## src/rtl/pc_trace_unit.sv

```systemverilog
// Commit-trace recorder: captures (pc, instr) on every PC change into a first-word-fall-through FIFO.
// Halt is flagged once the PC has sat still for HALT_CYCLES consecutive cycles.
module pc_trace_unit #(
    parameter int DEPTH       = 16,
    parameter int ADDR_W      = 4,
    parameter int HALT_CYCLES = 8
) (
    input  logic              clk,
    input  logic              rstn,
    input  logic              en_i,
    input  logic [31:0]       pc_i,
    input  logic [31:0]       instr_i,
    output logic              rd_valid_o,
    input  logic              rd_ready_i,
    output logic [31:0]       rd_pc_o,
    output logic [31:0]       rd_instr_o,
    output logic [ADDR_W:0]   count_o,
    output logic              overflow_o,
    output logic [15:0]       drop_cnt_o,
    output logic              halted_o
);

    // state  | meaning
    // IDLE   | capture disabled, FIFO contents retained
    // ARMED  | next enabled cycle captures unconditionally and seeds last_pc
    // RUN    | capture on every PC change, count stalled cycles otherwise
    // HALTED | PC stationary long enough; nothing captured until en_i drops
    typedef enum logic [1:0] {
        IDLE   = 2'd0,
        ARMED  = 2'd1,
        RUN    = 2'd2,
        HALTED = 2'd3
    } state_t;

    localparam int STALL_W = $clog2(HALT_CYCLES);
    localparam logic [STALL_W-1:0] STALL_TRIP = STALL_W'(HALT_CYCLES - 2);
    localparam logic [ADDR_W:0]    FULL_CNT   = (ADDR_W+1)'(DEPTH);

    state_t               state;
    logic [31:0]          last_pc;
    logic [STALL_W-1:0]   stall_cnt;

    logic [31:0]          mem_pc    [DEPTH];
    logic [31:0]          mem_instr [DEPTH];
    logic [ADDR_W-1:0]    wptr;
    logic [ADDR_W-1:0]    rptr;
    logic [ADDR_W:0]      count;
    logic                 overflow;
    logic [15:0]          drop_cnt;
    logic                 halted;

    logic                 capture;
    logic                 pop;
    logic                 full;
    logic                 wr_ok;
    logic                 drop;

    always_comb begin
        capture = 1'b0;
        if (en_i) begin
            if (state == ARMED)
                capture = 1'b1;
            else if (state == RUN && pc_i != last_pc)
                capture = 1'b1;
        end
    end

    assign full  = (count == FULL_CNT);
    assign pop   = (count != '0) && rd_ready_i;
    // A same-cycle pop frees the slot, so a full FIFO still accepts the write.
    assign wr_ok = capture && (!full || pop);
    assign drop  = capture && !wr_ok;

    always_ff @(posedge clk) begin
        if (!rstn) begin
            state     <= IDLE;
            last_pc   <= '0;
            stall_cnt <= '0;
            halted    <= 1'b0;
        end else begin
            case (state)
                IDLE: begin
                    if (en_i)
                        state <= ARMED;
                end
                ARMED: begin
                    if (!en_i) begin
                        state <= IDLE;
                    end else begin
                        last_pc   <= pc_i;
                        stall_cnt <= '0;
                        state     <= RUN;
                    end
                end
                RUN: begin
                    if (!en_i) begin
                        state     <= IDLE;
                        last_pc   <= '0;
                        stall_cnt <= '0;
                    end else if (pc_i != last_pc) begin
                        last_pc   <= pc_i;
                        stall_cnt <= '0;
                    end else if (stall_cnt == STALL_TRIP) begin
                        state  <= HALTED;
                        halted <= 1'b1;
                    end else begin
                        stall_cnt <= stall_cnt + STALL_W'(1);
                    end
                end
                HALTED: begin
                    if (!en_i) begin
                        state     <= IDLE;
                        halted    <= 1'b0;
                        last_pc   <= '0;
                        stall_cnt <= '0;
                    end
                end
                default: state <= IDLE;
            endcase
        end
    end

    always_ff @(posedge clk) begin
        if (rstn && wr_ok) begin
            mem_pc[wptr]    <= pc_i;
            mem_instr[wptr] <= instr_i;
        end
    end

    always_ff @(posedge clk) begin
        if (!rstn) begin
            wptr     <= '0;
            rptr     <= '0;
            count    <= '0;
            overflow <= 1'b0;
            drop_cnt <= '0;
        end else begin
            if (wr_ok)
                wptr <= wptr + ADDR_W'(1);
            if (pop)
                rptr <= rptr + ADDR_W'(1);
            case ({wr_ok, pop})
                2'b10:   count <= count + (ADDR_W+1)'(1);
                2'b01:   count <= count - (ADDR_W+1)'(1);
                default: count <= count;
            endcase
            if (drop) begin
                overflow <= 1'b1;
                if (drop_cnt != 16'hFFFF)
                    drop_cnt <= drop_cnt + 16'd1;
            end
        end
    end

    // Head data is masked while empty so stale storage never leaks out.
    assign rd_valid_o = (count != '0);
    assign rd_pc_o    = rd_valid_o ? mem_pc[rptr]    : 32'd0;
    assign rd_instr_o = rd_valid_o ? mem_instr[rptr] : 32'd0;
    assign count_o    = count;
    assign overflow_o = overflow;
    assign drop_cnt_o = drop_cnt;
    assign halted_o   = halted;

endmodule

```

## config.mk

```make
export PLATFORM = ihp-sg13g2
export DESIGN_NAME = pc_trace_unit
export DESIGN_NICKNAME = d
export VERILOG_FILES = /design/src/rtl/pc_trace_unit.sv
export SDC_FILE = /design/constraint.sdc
export NUM_CORES = 1
export LEC_CHECK = 0
export CORE_ASPECT_RATIO = 1.25
export CORE_UTILIZATION = 50
export DETAILED_ROUTE_END_ITERATION = 8
export DONT_BUFFER_PORTS = 1
export PLACE_DENSITY = 0.73
export SLEW_MARGIN = 15
export SYNTH_ARGS = -nofsm -noshare
export SYNTH_HDL_FRONTEND = slang
export SYNTH_SLANG_ARGS = --single-unit
export TNS_END_PERCENT = 100
```

## constraint.sdc

```tcl
create_clock -name clk -period 1.6 [get_ports clk]
set_input_delay 0.16 -clock clk [delete_from_list [all_inputs] [get_ports clk]]
set_output_delay 0.16 -clock clk [all_outputs]
set_load 0.02 [all_outputs]
```

==> results of run 1 <==
==> cell families (layout without fill, tap and decap cells) <==
family,after synthesis,count (layout),synth area share [%]
AND/OR/NAND/NOR,253,253,2.43
AO/OA/AOI/OAI,60,60,0.607
multiplexers,1360,1360,32.5
flip-flops,1096,1096,56.1
XOR/XNOR,40,40,0.607
other,1,1098,0.00758
buffers and inverters,436,1034,7.79
==> power by group <==
group          total, mW  internal (mW)  switching [mW]
clock network       26.3           17.7            8.54
registers           38.7           38.4           0.324
logic               8.96           4.75            4.21
total               73.9           60.8            13.1
==> critical path: stages (launching register included) <==
cell and delay, ns:
dfrbpq_2 0.18, xor2_1 0.10, nor4_2 0.31, nand4_1 0.22
buf_2 0.15, o21ai_1 0.11, a22oi_1 0.15, buf_4 0.15
buf_1 0.08, nand4_1 0.14, buf_4 0.18, buf_16 0.09
buf_16 0.07, mux2_1 0.15
==> routing by layer <==
layer | up-vias | routed length, um | GRT usage, % | share of wire (%)
Metal5 | - | 35 | 0 | 0.020
Metal4 | 6 | 2240 | 0.163 | 1.3
Metal3 | 267 | 78400 | 15.9 | 44
Metal2 | 13700 | 96600 | 24.1 | 54
Metal1 | 15400 | - | - | -
==> metrics by stage <==
step           instance area, sq um  setup slack, ns  hold WS [ns]
2_1_floorplan                104000           -0.109         0.268
3_3_place_gp                 105000           -0.797         0.263
3_5_place_dp                 105000           -0.829         0.269
4_1_cts                      117000           -0.608        -0.187
5_1_grt                      119000           -0.754        0.0777
6_report                     119000           -0.608         0.138
==> cells in the final DEF (no fill, tap or decap), types with 4 or more instances in the layout <==
cell type and instances:
xor2_1 36, buf_2 105, buf_1 323, mux4_1 320, buf_4 36, buf_16 301
tiehi 1096, and4_2 10, and4_1 10, inv_1 41, xnor2_1 4, dlygate4sd3_1 67
buf_8 161, nand4_1 10, dfrbpq_1 1094, a21o_1 4, nor2b_1 74, nand2_1 47
a21oi_1 11, nor4_1 7, mux2_1 1040, nand3_1 16, nor2_1 34, o21ai_1 39
and2_1 30
==> state kept, by name (all words and copies together), names as in the netlist, named ones only <==
name / count
count_o: 5
drop_cnt_o: 16
halted_o: 1
last_pc: 32
mem_instr: 512
mem_pc: 512
overflow_o: 1
rptr: 4
stall_cnt: 3
state: 2
wptr: 4
==> path summary, 6_finish.rpt <==
| check | startpoint | endpoint | slack, ns | cells after the start |
|---|---|---|---|---|
| worst max-delay path | last_pc[1]$_SDFFE_PN0P_ | mem_pc[9][7]$_DFFE_PP_ | -0.61 | 13 |
| worst min-delay path | en_i | stall_cnt[0]$_SDFFE_PN0P_ | 0.14 | 5 |
| worst max register to register | last_pc[1]$_SDFFE_PN0P_ | mem_pc[9][7]$_DFFE_PP_ | -0.61 | 13 |
| worst min register to register | mem_pc[14][19]$_DFFE_PP_ | mem_pc[14][19]$_DFFE_PP_ | 0.31 | 1 |
==> layout make-up <==
type / instances / area share [%]
Tie cell: 1096 / 6.69
Timing Repair Buffer: 798 / 11.4
Antenna cell: 2 / 0.00916
Inverter: 41 / 0.188
Clock buffer: 195 / 7.44
Sequential cell: 1096 / 45.2
Multi-Input combinational cell: 1713 / 29.1
==> timing repair <==
item,4_1_cts,5_1_grt
hold buffers,64,3
setup endpoints to repair,1152,1157
pin swaps,15,8
setup buffers,25,25
endpoints found under the hold margin,1084,48
gates resized for setup,126,58
==> flow_summary_export.csv, run 1 <==
group,metric,value,unit
sta,skew,0.0199,ns
placement,placed_cells,4485,
die,io_pins,156,
routing,ant_nets,0,
routing,vias,29300,
sta,timing.final.crit_share,138,%
clock_tree,cts_tree,"done",
critical_path,worst_setup_path_end_kind,"register",
routing,dr.pass1.iters,5,
synth,ys_ff_latch,1096,
finish,area_growth,24.2,%
synth,yosysUniqueCellTypes,32,
grt,grt_pass1_vias,31600,
die,rows,129,
sta,slew_headroom,82.3,%
routing,vias_per_cell,5.94,
synth,synth.top_cell.area_share,56.1,%
power,p_per_area,622,nW/um^2
finish,drive_gt1_share,12.5,%
clock_tree,clock_tree.root_cell,"buf_16",
finish,multi_input_area,34600,sq um
synth,synth_area_leaders,"dfrbpq_1, mux2_1, mux4_1, buf_16, buf_1",
clock_tree,cts.sinks,1096,
routing,wl_per_cell,35.9,um
die,core,191000,sq um
synth,postSynthAreaPerCell,29.5,sq um
die,die_w,426,um
synth,synthTopCellsByCount,"dfrbpq_1, mux2_1, mux4_1, buf_1, buf_16",
synth,synthesis.area,95700,sq um
clock_tree,clk_latency,0.42,ns
clock_tree,htreeDepth,5,
sta,fin_ws,-0.608,ns
grt,grt_overflow,0,
flow_run,cap_viol_max_count,0,
synth,yosysTopAreaCell,"dfrbpq_1",
sta,clock.fmax,453,MHz
sta,finalMaxSlewViolations,0,
sta,fin_setup_tns,-524.26,ns
grt,antenna_found_initial,5,
routing,drcViolationCount,0,
die,initial_core_util,50.2,%
sta,setup_violations,1151,
sta,min_period,2.21,ns
die,dieHeight,524,um
placement,io_buffers,0,
clock_tree,cts_buffers,186,
critical_path,critPathMaxFanout,7,
critical_path,worstSetupPathType,"reg2reg",
grt,grt.total_usage,9.84,%
placement,hpwl,121,mm
synth,postSynthCellCount,3246,
finish,fin_nets,5000,
synth,ys_seq_area_share,56.1,%
die,n_tap_cell,0,
synth,yosys.cell_count.top_type,"dfrbpq_1",
power,peakVddDrop,13.2,mV
clock_tree,clockBufferDepth,4,
finish,layout.cells.non_filler,4941,
run_status,violations,"fanout limit, setup timing",
clock_tree,clk_pin_slew,0.02,ns
grt,grt_pass1_wl,255,mm
routing,routed_wl,177,mm
sta,drv_fanout,4,
synth,synth_flop_cell,"dfrbpq_1",
sta,rsz0062_at_grt,"true",
die,die_area,223000,sq um
critical_path,cp_data_required_time,1.89,ns
grt,grt_max_degree,27,
placement,gp_congestion,0.484,
sta,tightest_slew,0.444,ns
synth,synth_warnings,1,
power,power.static_leakage,5560,nW
finish,nFillCells,8280,
run_status,outcome,"finished, violations left",
critical_path,cp.arrival,2.50,ns
sta,hold_viol,0,
critical_path,start_kind,"register",
routing,drtIter0Drc,1178,
min_path,hp-class,"in2reg",
power,p_total,73.9,mW
finish,final-seq-area,53700,sq um
finish,final_core_util,62.4,%
Note: power is estimated with default switching activity, not from simulation.
==> run 2, diff against run 1 <==
--- a/config.mk
+++ b/config.mk
@@ -5,11 +5,12 @@
 export SDC_FILE = /design/constraint.sdc
 export NUM_CORES = 1
 export LEC_CHECK = 0
-export CORE_ASPECT_RATIO = 1.25
+export ABC_AREA = 1
+export CORE_ASPECT_RATIO = 0.75
 export CORE_UTILIZATION = 50
 export DETAILED_ROUTE_END_ITERATION = 8
 export DONT_BUFFER_PORTS = 1
-export PLACE_DENSITY = 0.73
+export PLACE_DENSITY = 0.72
 export SLEW_MARGIN = 15
 export SYNTH_ARGS = -nofsm -noshare
 export SYNTH_HDL_FRONTEND = slang
==> flow_summary_export.csv, run 2 <==
group,metric,value,unit
run_status,outcome,"finished, violations left",
run_status,violations,"fanout limit, setup timing",
grt,metal2_usage,30.5,%
finish,nFillCells,8274,
power,power.internal,62.1,mW
finish,final_common_cell,"o21ai_1",
sta,clock.fmax,512,MHz
critical_path,crit_chain,"inv_4, buf_8, buf_8, buf_8, buf_2, a21oi_1, o21ai_1, nand3_1, nand3_1, a21oi_2, buf_8",
die,dieHeight,422,um
finish,layout_common_cells,"o21ai_1, tiehi, dfrbpq_1",
critical_path,worstRegToRegCells,18,
critical_path,cp_data_required_time,1.44,ns
critical_path,start_kind,"register",
die,n_tap_cell,0,
grt,grt_pass1_vias,48200,
clock_tree,cts_tree,"done",
synth,synthTopCellsByCount,"o21ai_1, nand2_1, dfrbpq_1, nand2b_1, nand3_1",
synth,synth_flop_cell,"dfrbpq_1",
synth,ys_ff_latch,1096,
critical_path,reg2reg_to,"mem_instr[10][8]$_DFFE_PP_",
synth,yosysUniqueCellTypes,32,
synth,synth_warnings,1,
power,power.static_leakage,5040,nW
sta,slew_headroom,85.7,%
min_path,hold_start,"pc_i[31]",
critical_path,worstReg2RegStart,"last_pc[12]$_SDFFE_PN0P_",
critical_path,cp.arrival,1.79,ns
routing,vias,49300,
placement,post-place-ws,-0.354,ns
critical_path,worstSetupPathType,"reg2out",
die,die_area,232000,sq um
sta,finalMaxSlewViolations,0,
sta,drv_fanout,1,
die,io_pins,156,
synth,yosys.cell_count.top_type,"o21ai_1",
finish,drive_gt1_share,15.5,%
die,rows,101,
sta,hold_viol,0,
critical_path,reg2reg_slack,-0.32,ns
die,initial_core_util,50.7,%
routing,routed_wl,242,mm
critical_path,slowest_delay,0.25,ns
grt,grt_max_degree,26,
placement,hpwl,163,mm
routing,vias_per_cell,5.97,
flow_run,cap_viol_max_count,0,
synth,postSynthCellCount,6168,
sta,rsz0062_at_grt,"true",
critical_path,critPathMaxFanout,8,
synth,postSynthAreaPerCell,16.1,sq um
synth,synth.top_cell.area_share,53.9,%
critical_path,cp_slowest_cell,"dfrbpq_2",
power,p_per_area,573,nW/um^2
clock_tree,cts.sinks,1096,
power,switching_power,16.2,mW
routing,ant_nets,0,
placement,gp_congestion,0.461,
die,die_w,550,um
grt,use_metal3,20.3,%
finish,reg_top3,"mem_instr x512, mem_pc x512, last_pc x32",
grt,antenna_found_initial,0,
sta,min_period,1.95,ns
critical_path,worst_setup_path_end_kind,"primary output",
clock_tree,cts_buffers,186,
synth,yosysTopAreaCell,"dfrbpq_1",
grt,grt_overflow,0,
grt,grt.total_usage,12.6,%
power,netSwitchingFraction,20.7,%
finish,fin_nets,8313,
synth,ys_seq_area_share,53.9,%
clock_tree,clk_latency,0.43,ns
sta,timing.final.crit_share,122,%
grt,grtUsagemetal4,0.508,%
routing,drtIter0Drc,3227,
min_path,holdPathEnd,"mem_pc[10][31]$_DFFE_PP_",
die,core,197000,sq um
routing,drcViolationCount,0,
placement,dpl_cell_area,115000,sq um
clock_tree,clk_pin_slew,0.02,ns
sta,fin_ws,-0.355,ns
clock_tree,clockBufferDepth,4,
min_path,min_path_cells,2,
routing,dr.pass1.iters,5,
sta,skew,0.0186,ns
synth,synth_area_leaders,"dfrbpq_1, o21ai_1, nand2_1, nand2b_1, nand3_1",
min_path,hp-class,"in2reg",
clock_tree,htreeDepth,5,
finish,area_growth,37.3,%
sta,tightest_slew,0.359,ns
sta,setup_violations,1102,
grt,grt_pass1_wl,351,mm
power,seqPwrFrac,50.0,%
critical_path,crit_path_frequent_cell,"buf_8",
finish,design_area,137000,sq um
power,peakVddDrop,16.2,mV
synth,synthesis.area,99600,sq um
power,comb_power_share,16.2,%
finish,layout.cells.non_filler,8255,
grt,top_usage_layer,"Metal2",
routing,wl_per_cell,29.3,um
placement,io_buffers,0,
placement,placed_cells,7835,
clock_tree,clock_tree.root_cell,"buf_16",
power,clockPowerShare,33.9,%
-- run 2: kinds of logic (layout without fill, tap and decap cells) --
logic type             count (synthesis)  count (layout)  synth area share, %
flip-flops                          1096            1096                 53.9
other                                  1            1099              0.00729
XOR/XNOR                              36              36                0.525
buffers and inverters                822            1811                 9.07
AO/OA/AOI/OAI                       1427            1427                 13.1
AND/OR/NAND/NOR                     2786            2786                 23.4
-- run 2: power groups by stage --
stage	Clock (mW)	Combinational, mW	Sequential [mW]
3_5_place_dp	0	10.2	39.4
6_report	26.5	12.7	39.1
3_3_place_gp	0	10.1	39.4
2_1_floorplan	0	5.03	39.3
4_1_cts	26.5	12.0	39.1
5_1_grt	27.6	13.6	39.2
-- run 2: worst max-delay path: cells and delay by family (launching register included) --
family / cells / cell delay [ns]
AOI/OAI and AO/OA: 3 / 0.34
buffers and inverters: 6 / 0.58
and+or+nand+nor: 2 / 0.19
DFF: 1 / 0.25
-- run 2: routing by layer --
metal | wire, um | part of all wire, %
Metal5 | 357 | 0.15
Metal4 | 13700 | 5.7
Metal3 | 104000 | 43
Metal2 | 124000 | 51
-- run 2: worst max path at each step --
stage,startpoint,depth (start not counted),to,slack [ns]
2_1_floorplan,drop_cnt_o[1]$_SDFFE_PN0P_,12,drop_cnt_o[1]$_SDFFE_PN0P_,0.08
3_3_place_gp,last_pc[26]$_SDFFE_PN0P_,17,mem_instr[12][15]$_DFFE_PP_,-0.27
3_5_place_dp,last_pc[30]$_SDFFE_PN0P_,20,mem_instr[11][19]$_DFFE_PP_,-0.35
4_1_cts,register,10,rd_pc_o[9],-0.33
5_1_grt,register,11,rd_instr_o[20],-0.50
6_report,register,11,rd_instr_o[20],-0.35
-- run 2: per-stage QoR --
stage | total power [mW] | utilization, % | hold WS [ns] | setup TNS [ns]
floorplan | 44.3 | - | 0.257 | 0
detailed placement | 49.6 | 58.6 | 0.262 | -160.74
CTS | 77.6 | 67.7 | 0.0163 | -114.49
finish | 78.3 | 69.5 | 0.0838 | -192.23
global route | 80.4 | 69.5 | 0.0425 | -352.30
global placement | 49.5 | 58.6 | 0.257 | -152.97
-- run 2: what timing repair did --
action	in CTS	in global routing
hold buffers	66	0
pin swaps	139	122
endpoints found under the hold margin	325	0
setup buffers	117	57
endpoints found under the setup margin	1098	1152
resized for setup	703	324
-- run 2: layout make-up --
type                            instances  area, sq um  share of cell area (%)
Antenna cell                            3         16.3                  0.0119
Clock buffer                          195         8850                    6.47
Inverter                              225         1250                   0.914
Multi-Input combinational cell       4249        37700                    27.6
Sequential cell                      1096        53700                    39.3
Tie cell                             1096         7950                    5.82
Timing Repair Buffer                 1391        27300                    20.0
==> run 3, diff against run 2 <==
--- a/config.mk
+++ b/config.mk
@@ -10,7 +10,7 @@
 export CORE_UTILIZATION = 50
 export DETAILED_ROUTE_END_ITERATION = 8
 export DONT_BUFFER_PORTS = 1
-export PLACE_DENSITY = 0.72
+export PLACE_DENSITY_LB_ADDON = 0.12
 export SLEW_MARGIN = 15
 export SYNTH_ARGS = -nofsm -noshare
 export SYNTH_HDL_FRONTEND = slang
==> flow_summary_export.csv, run 3 (same netlist as run 2, synthesis figures left out) <==
group,metric,value,unit
grt,grt_pass1_wl,331,mm
run_status,outcome,"finished, violations left",
flow_run,cap_viol_max_count,0,
sta,clock.fmax,498,MHz
power,p_per_area,581,nW/um^2
critical_path,reg2reg_slack,-0.41,ns
sta,rsz0062_at_grt,"true",
critical_path,cp_slowest_cell,"dfrbpq_1",
sta,timing.final.crit_share,126,%
critical_path,worstSetupPathType,"reg2reg",
critical_path,start_kind,"register",
clock_tree,cts.sinks,1096,
routing,dr.pass1.iters,5,
clock_tree,clock_tree.root_cell,"buf_16",
finish,reg_top3,"mem_instr x512, mem_pc x512, last_pc x32",
critical_path,crit_path_frequent_cell,"nand2_2",
routing,metal4WireLength,5.61,mm
die,die_area,232000,sq um
min_path,hp-class,"in2reg",
routing,routed_wl,224,mm
grt,grt_pass1_vias,46700,
finish,design_area,135000,sq um
placement,post-place-ws,-0.596,ns
critical_path,crit_chain,"xnor2_1, nand2_1, nor2_1, nand2_1, nor2_2, nand2_2, nand2_2, a21oi_2, inv_4, nor2_2, inv_2, nor3_2, buf_2, nand2_2, buf_8, buf_2, buf_8, buf_4, o21ai_1",
placement,gp_congestion,0.466,
routing,vias,46500,
finish,final_common_cell,"o21ai_1",
routing,drcViolationCount,0,
placement,dpl_cell_area,116000,sq um
critical_path,cp.arrival,2.31,ns
finish,nFillCells,9026,
grt,antenna_found_initial,0,
placement,hpwl,162,mm
die,rows,101,
clock_tree,clk_latency,0.44,ns
die,dieHeight,422,um
sta,finalMaxSlewViolations,0,
critical_path,slowest_delay,0.18,ns
critical_path,worst_setup_path_end_kind,"register",
sta,fin_ws,-0.410,ns
critical_path,path_buf_inv,7,
run_status,violations,"fanout limit, setup timing",
critical_path,critPathMaxFanout,6,
power,power.static_leakage,5000,nW
routing,ant_nets,0,
sta,tightest_slew,0.323,ns
sta,drv_fanout,1,
die,core,197000,sq um
sta,fin_setup_tns,-269.68,ns
critical_path,cp_data_required_time,1.90,ns
finish,fin_nets,8320,
sta,hold_viol,0,
finish,area_growth,35.4,%
clock_tree,cts_buffers,186,
power,p_total,78.3,mW
routing,wl_metal3,104,mm
sta,setup_violations,1137,
die,die_w,550,um
placement,io_buffers,0,
finish,final_core_util,68.6,%
grt,grt.total_usage,11.9,%
clock_tree,htreeDepth,5,
clock_tree,cts_tree,"done",
critical_path,cp_top_family,"simple AND/OR/NAND/NOR gates",
sta,slew_headroom,87.1,%
die,initial_core_util,50.7,%
grt,grt_max_degree,25,
sta,min_period,2.01,ns
routing,wl_per_cell,27.1,um
routing,wl_metal2,115,mm
routing,drtIter0Drc,2422,
grt,grt_overflow,0,
finish,layout_common_cells,"o21ai_1, tiehi, dfrbpq_1",
sta,skew,0.0376,ns
finish,drive_gt1_share,15.1,%
die,io_pins,156,
clock_tree,clk_pin_slew,0.03,ns
clock_tree,clockBufferDepth,4,
routing,vias_per_cell,5.63,
die,n_tap_cell,0,
power,peakVddDrop,40.3,mV
[run 3: cell count changes in the layout (fill, tap and decap cells not counted), moves of 2 or more]
| cell | previous run | this run |
|---|---|---|
| nand2_2 | 119 | 113 |
| dlygate4sd3_1 | 66 | 68 |
| a21oi_2 | 92 | 77 |
| buf_2 | 153 | 155 |
| buf_1 | 483 | 497 |
| buf_8 | 309 | 333 |
| buf_16 | 471 | 405 |
| buf_4 | 104 | 135 |
| nand2_1 | 1013 | 1019 |
| a21oi_1 | 157 | 172 |
[run 3: what timing repair did]
action                                  in CTS  in global routing
gates resized for setup                    349                531
setup buffers                               35                103
hold endpoints to repair                   325                  5
endpoints found under the setup margin    1143               1154
hold buffers                                66                  2
pin swaps                                  104                 92
[run 3: worst paths after layout]
path              depth (start not counted)                      end                     from
setup / recovery                         19  mem_pc[9][26]$_DFFE_PP_  last_pc[5]$_SDFFE_PN0P_
hold reg to reg                           2  mem_pc[0][24]$_DFFE_PP_  mem_pc[0][24]$_DFFE_PP_
hold / removal                            2  mem_pc[4][25]$_DFFE_PP_                 pc_i[25]
setup reg to reg                         19  mem_pc[9][26]$_DFFE_PP_  last_pc[5]$_SDFFE_PN0P_
[run 3: final cells by class]
| class | count | area (sq um) | area share, % |
|---|---|---|---|
| clock buffer | 195 | 8850 | 6.56 |
| sequential | 1096 | 53700 | 39.8 |
| inverter | 225 | 1250 | 0.925 |
| multi-input combinational | 4249 | 37600 | 27.9 |
| timing repair buffer | 1398 | 25500 | 18.9 |
| antenna | 3 | 16.3 | 0.0121 |
| tie | 1096 | 7950 | 5.90 |
[run 3: power breakdown]
| part | switching (mW) | internal (mW) |
|---|---|---|
| sequential | 0.427 | 38.7 |
| clock | 8.74 | 17.7 |
| combinational | 6.77 | 5.91 |
[run 3: through the flow]
step | hold slack, ns | instances
global placement | 0.262 | 7868
CTS | 0.000175 | 8164
floorplan | 0.257 | 7263
detailed placement | 0.261 | 7871
global route | 0.00198 | 8259
finish | 0.0928 | 8262
[run 3: routing by layer]
layer   share of wire (%)  GRT usage [%]  vias up
Metal2                 51           27.3    21300
Metal5             0.0054              0        -
Metal4                2.5          0.109        2
Metal1                  -              -    24400
Metal3                 46           20.9      868
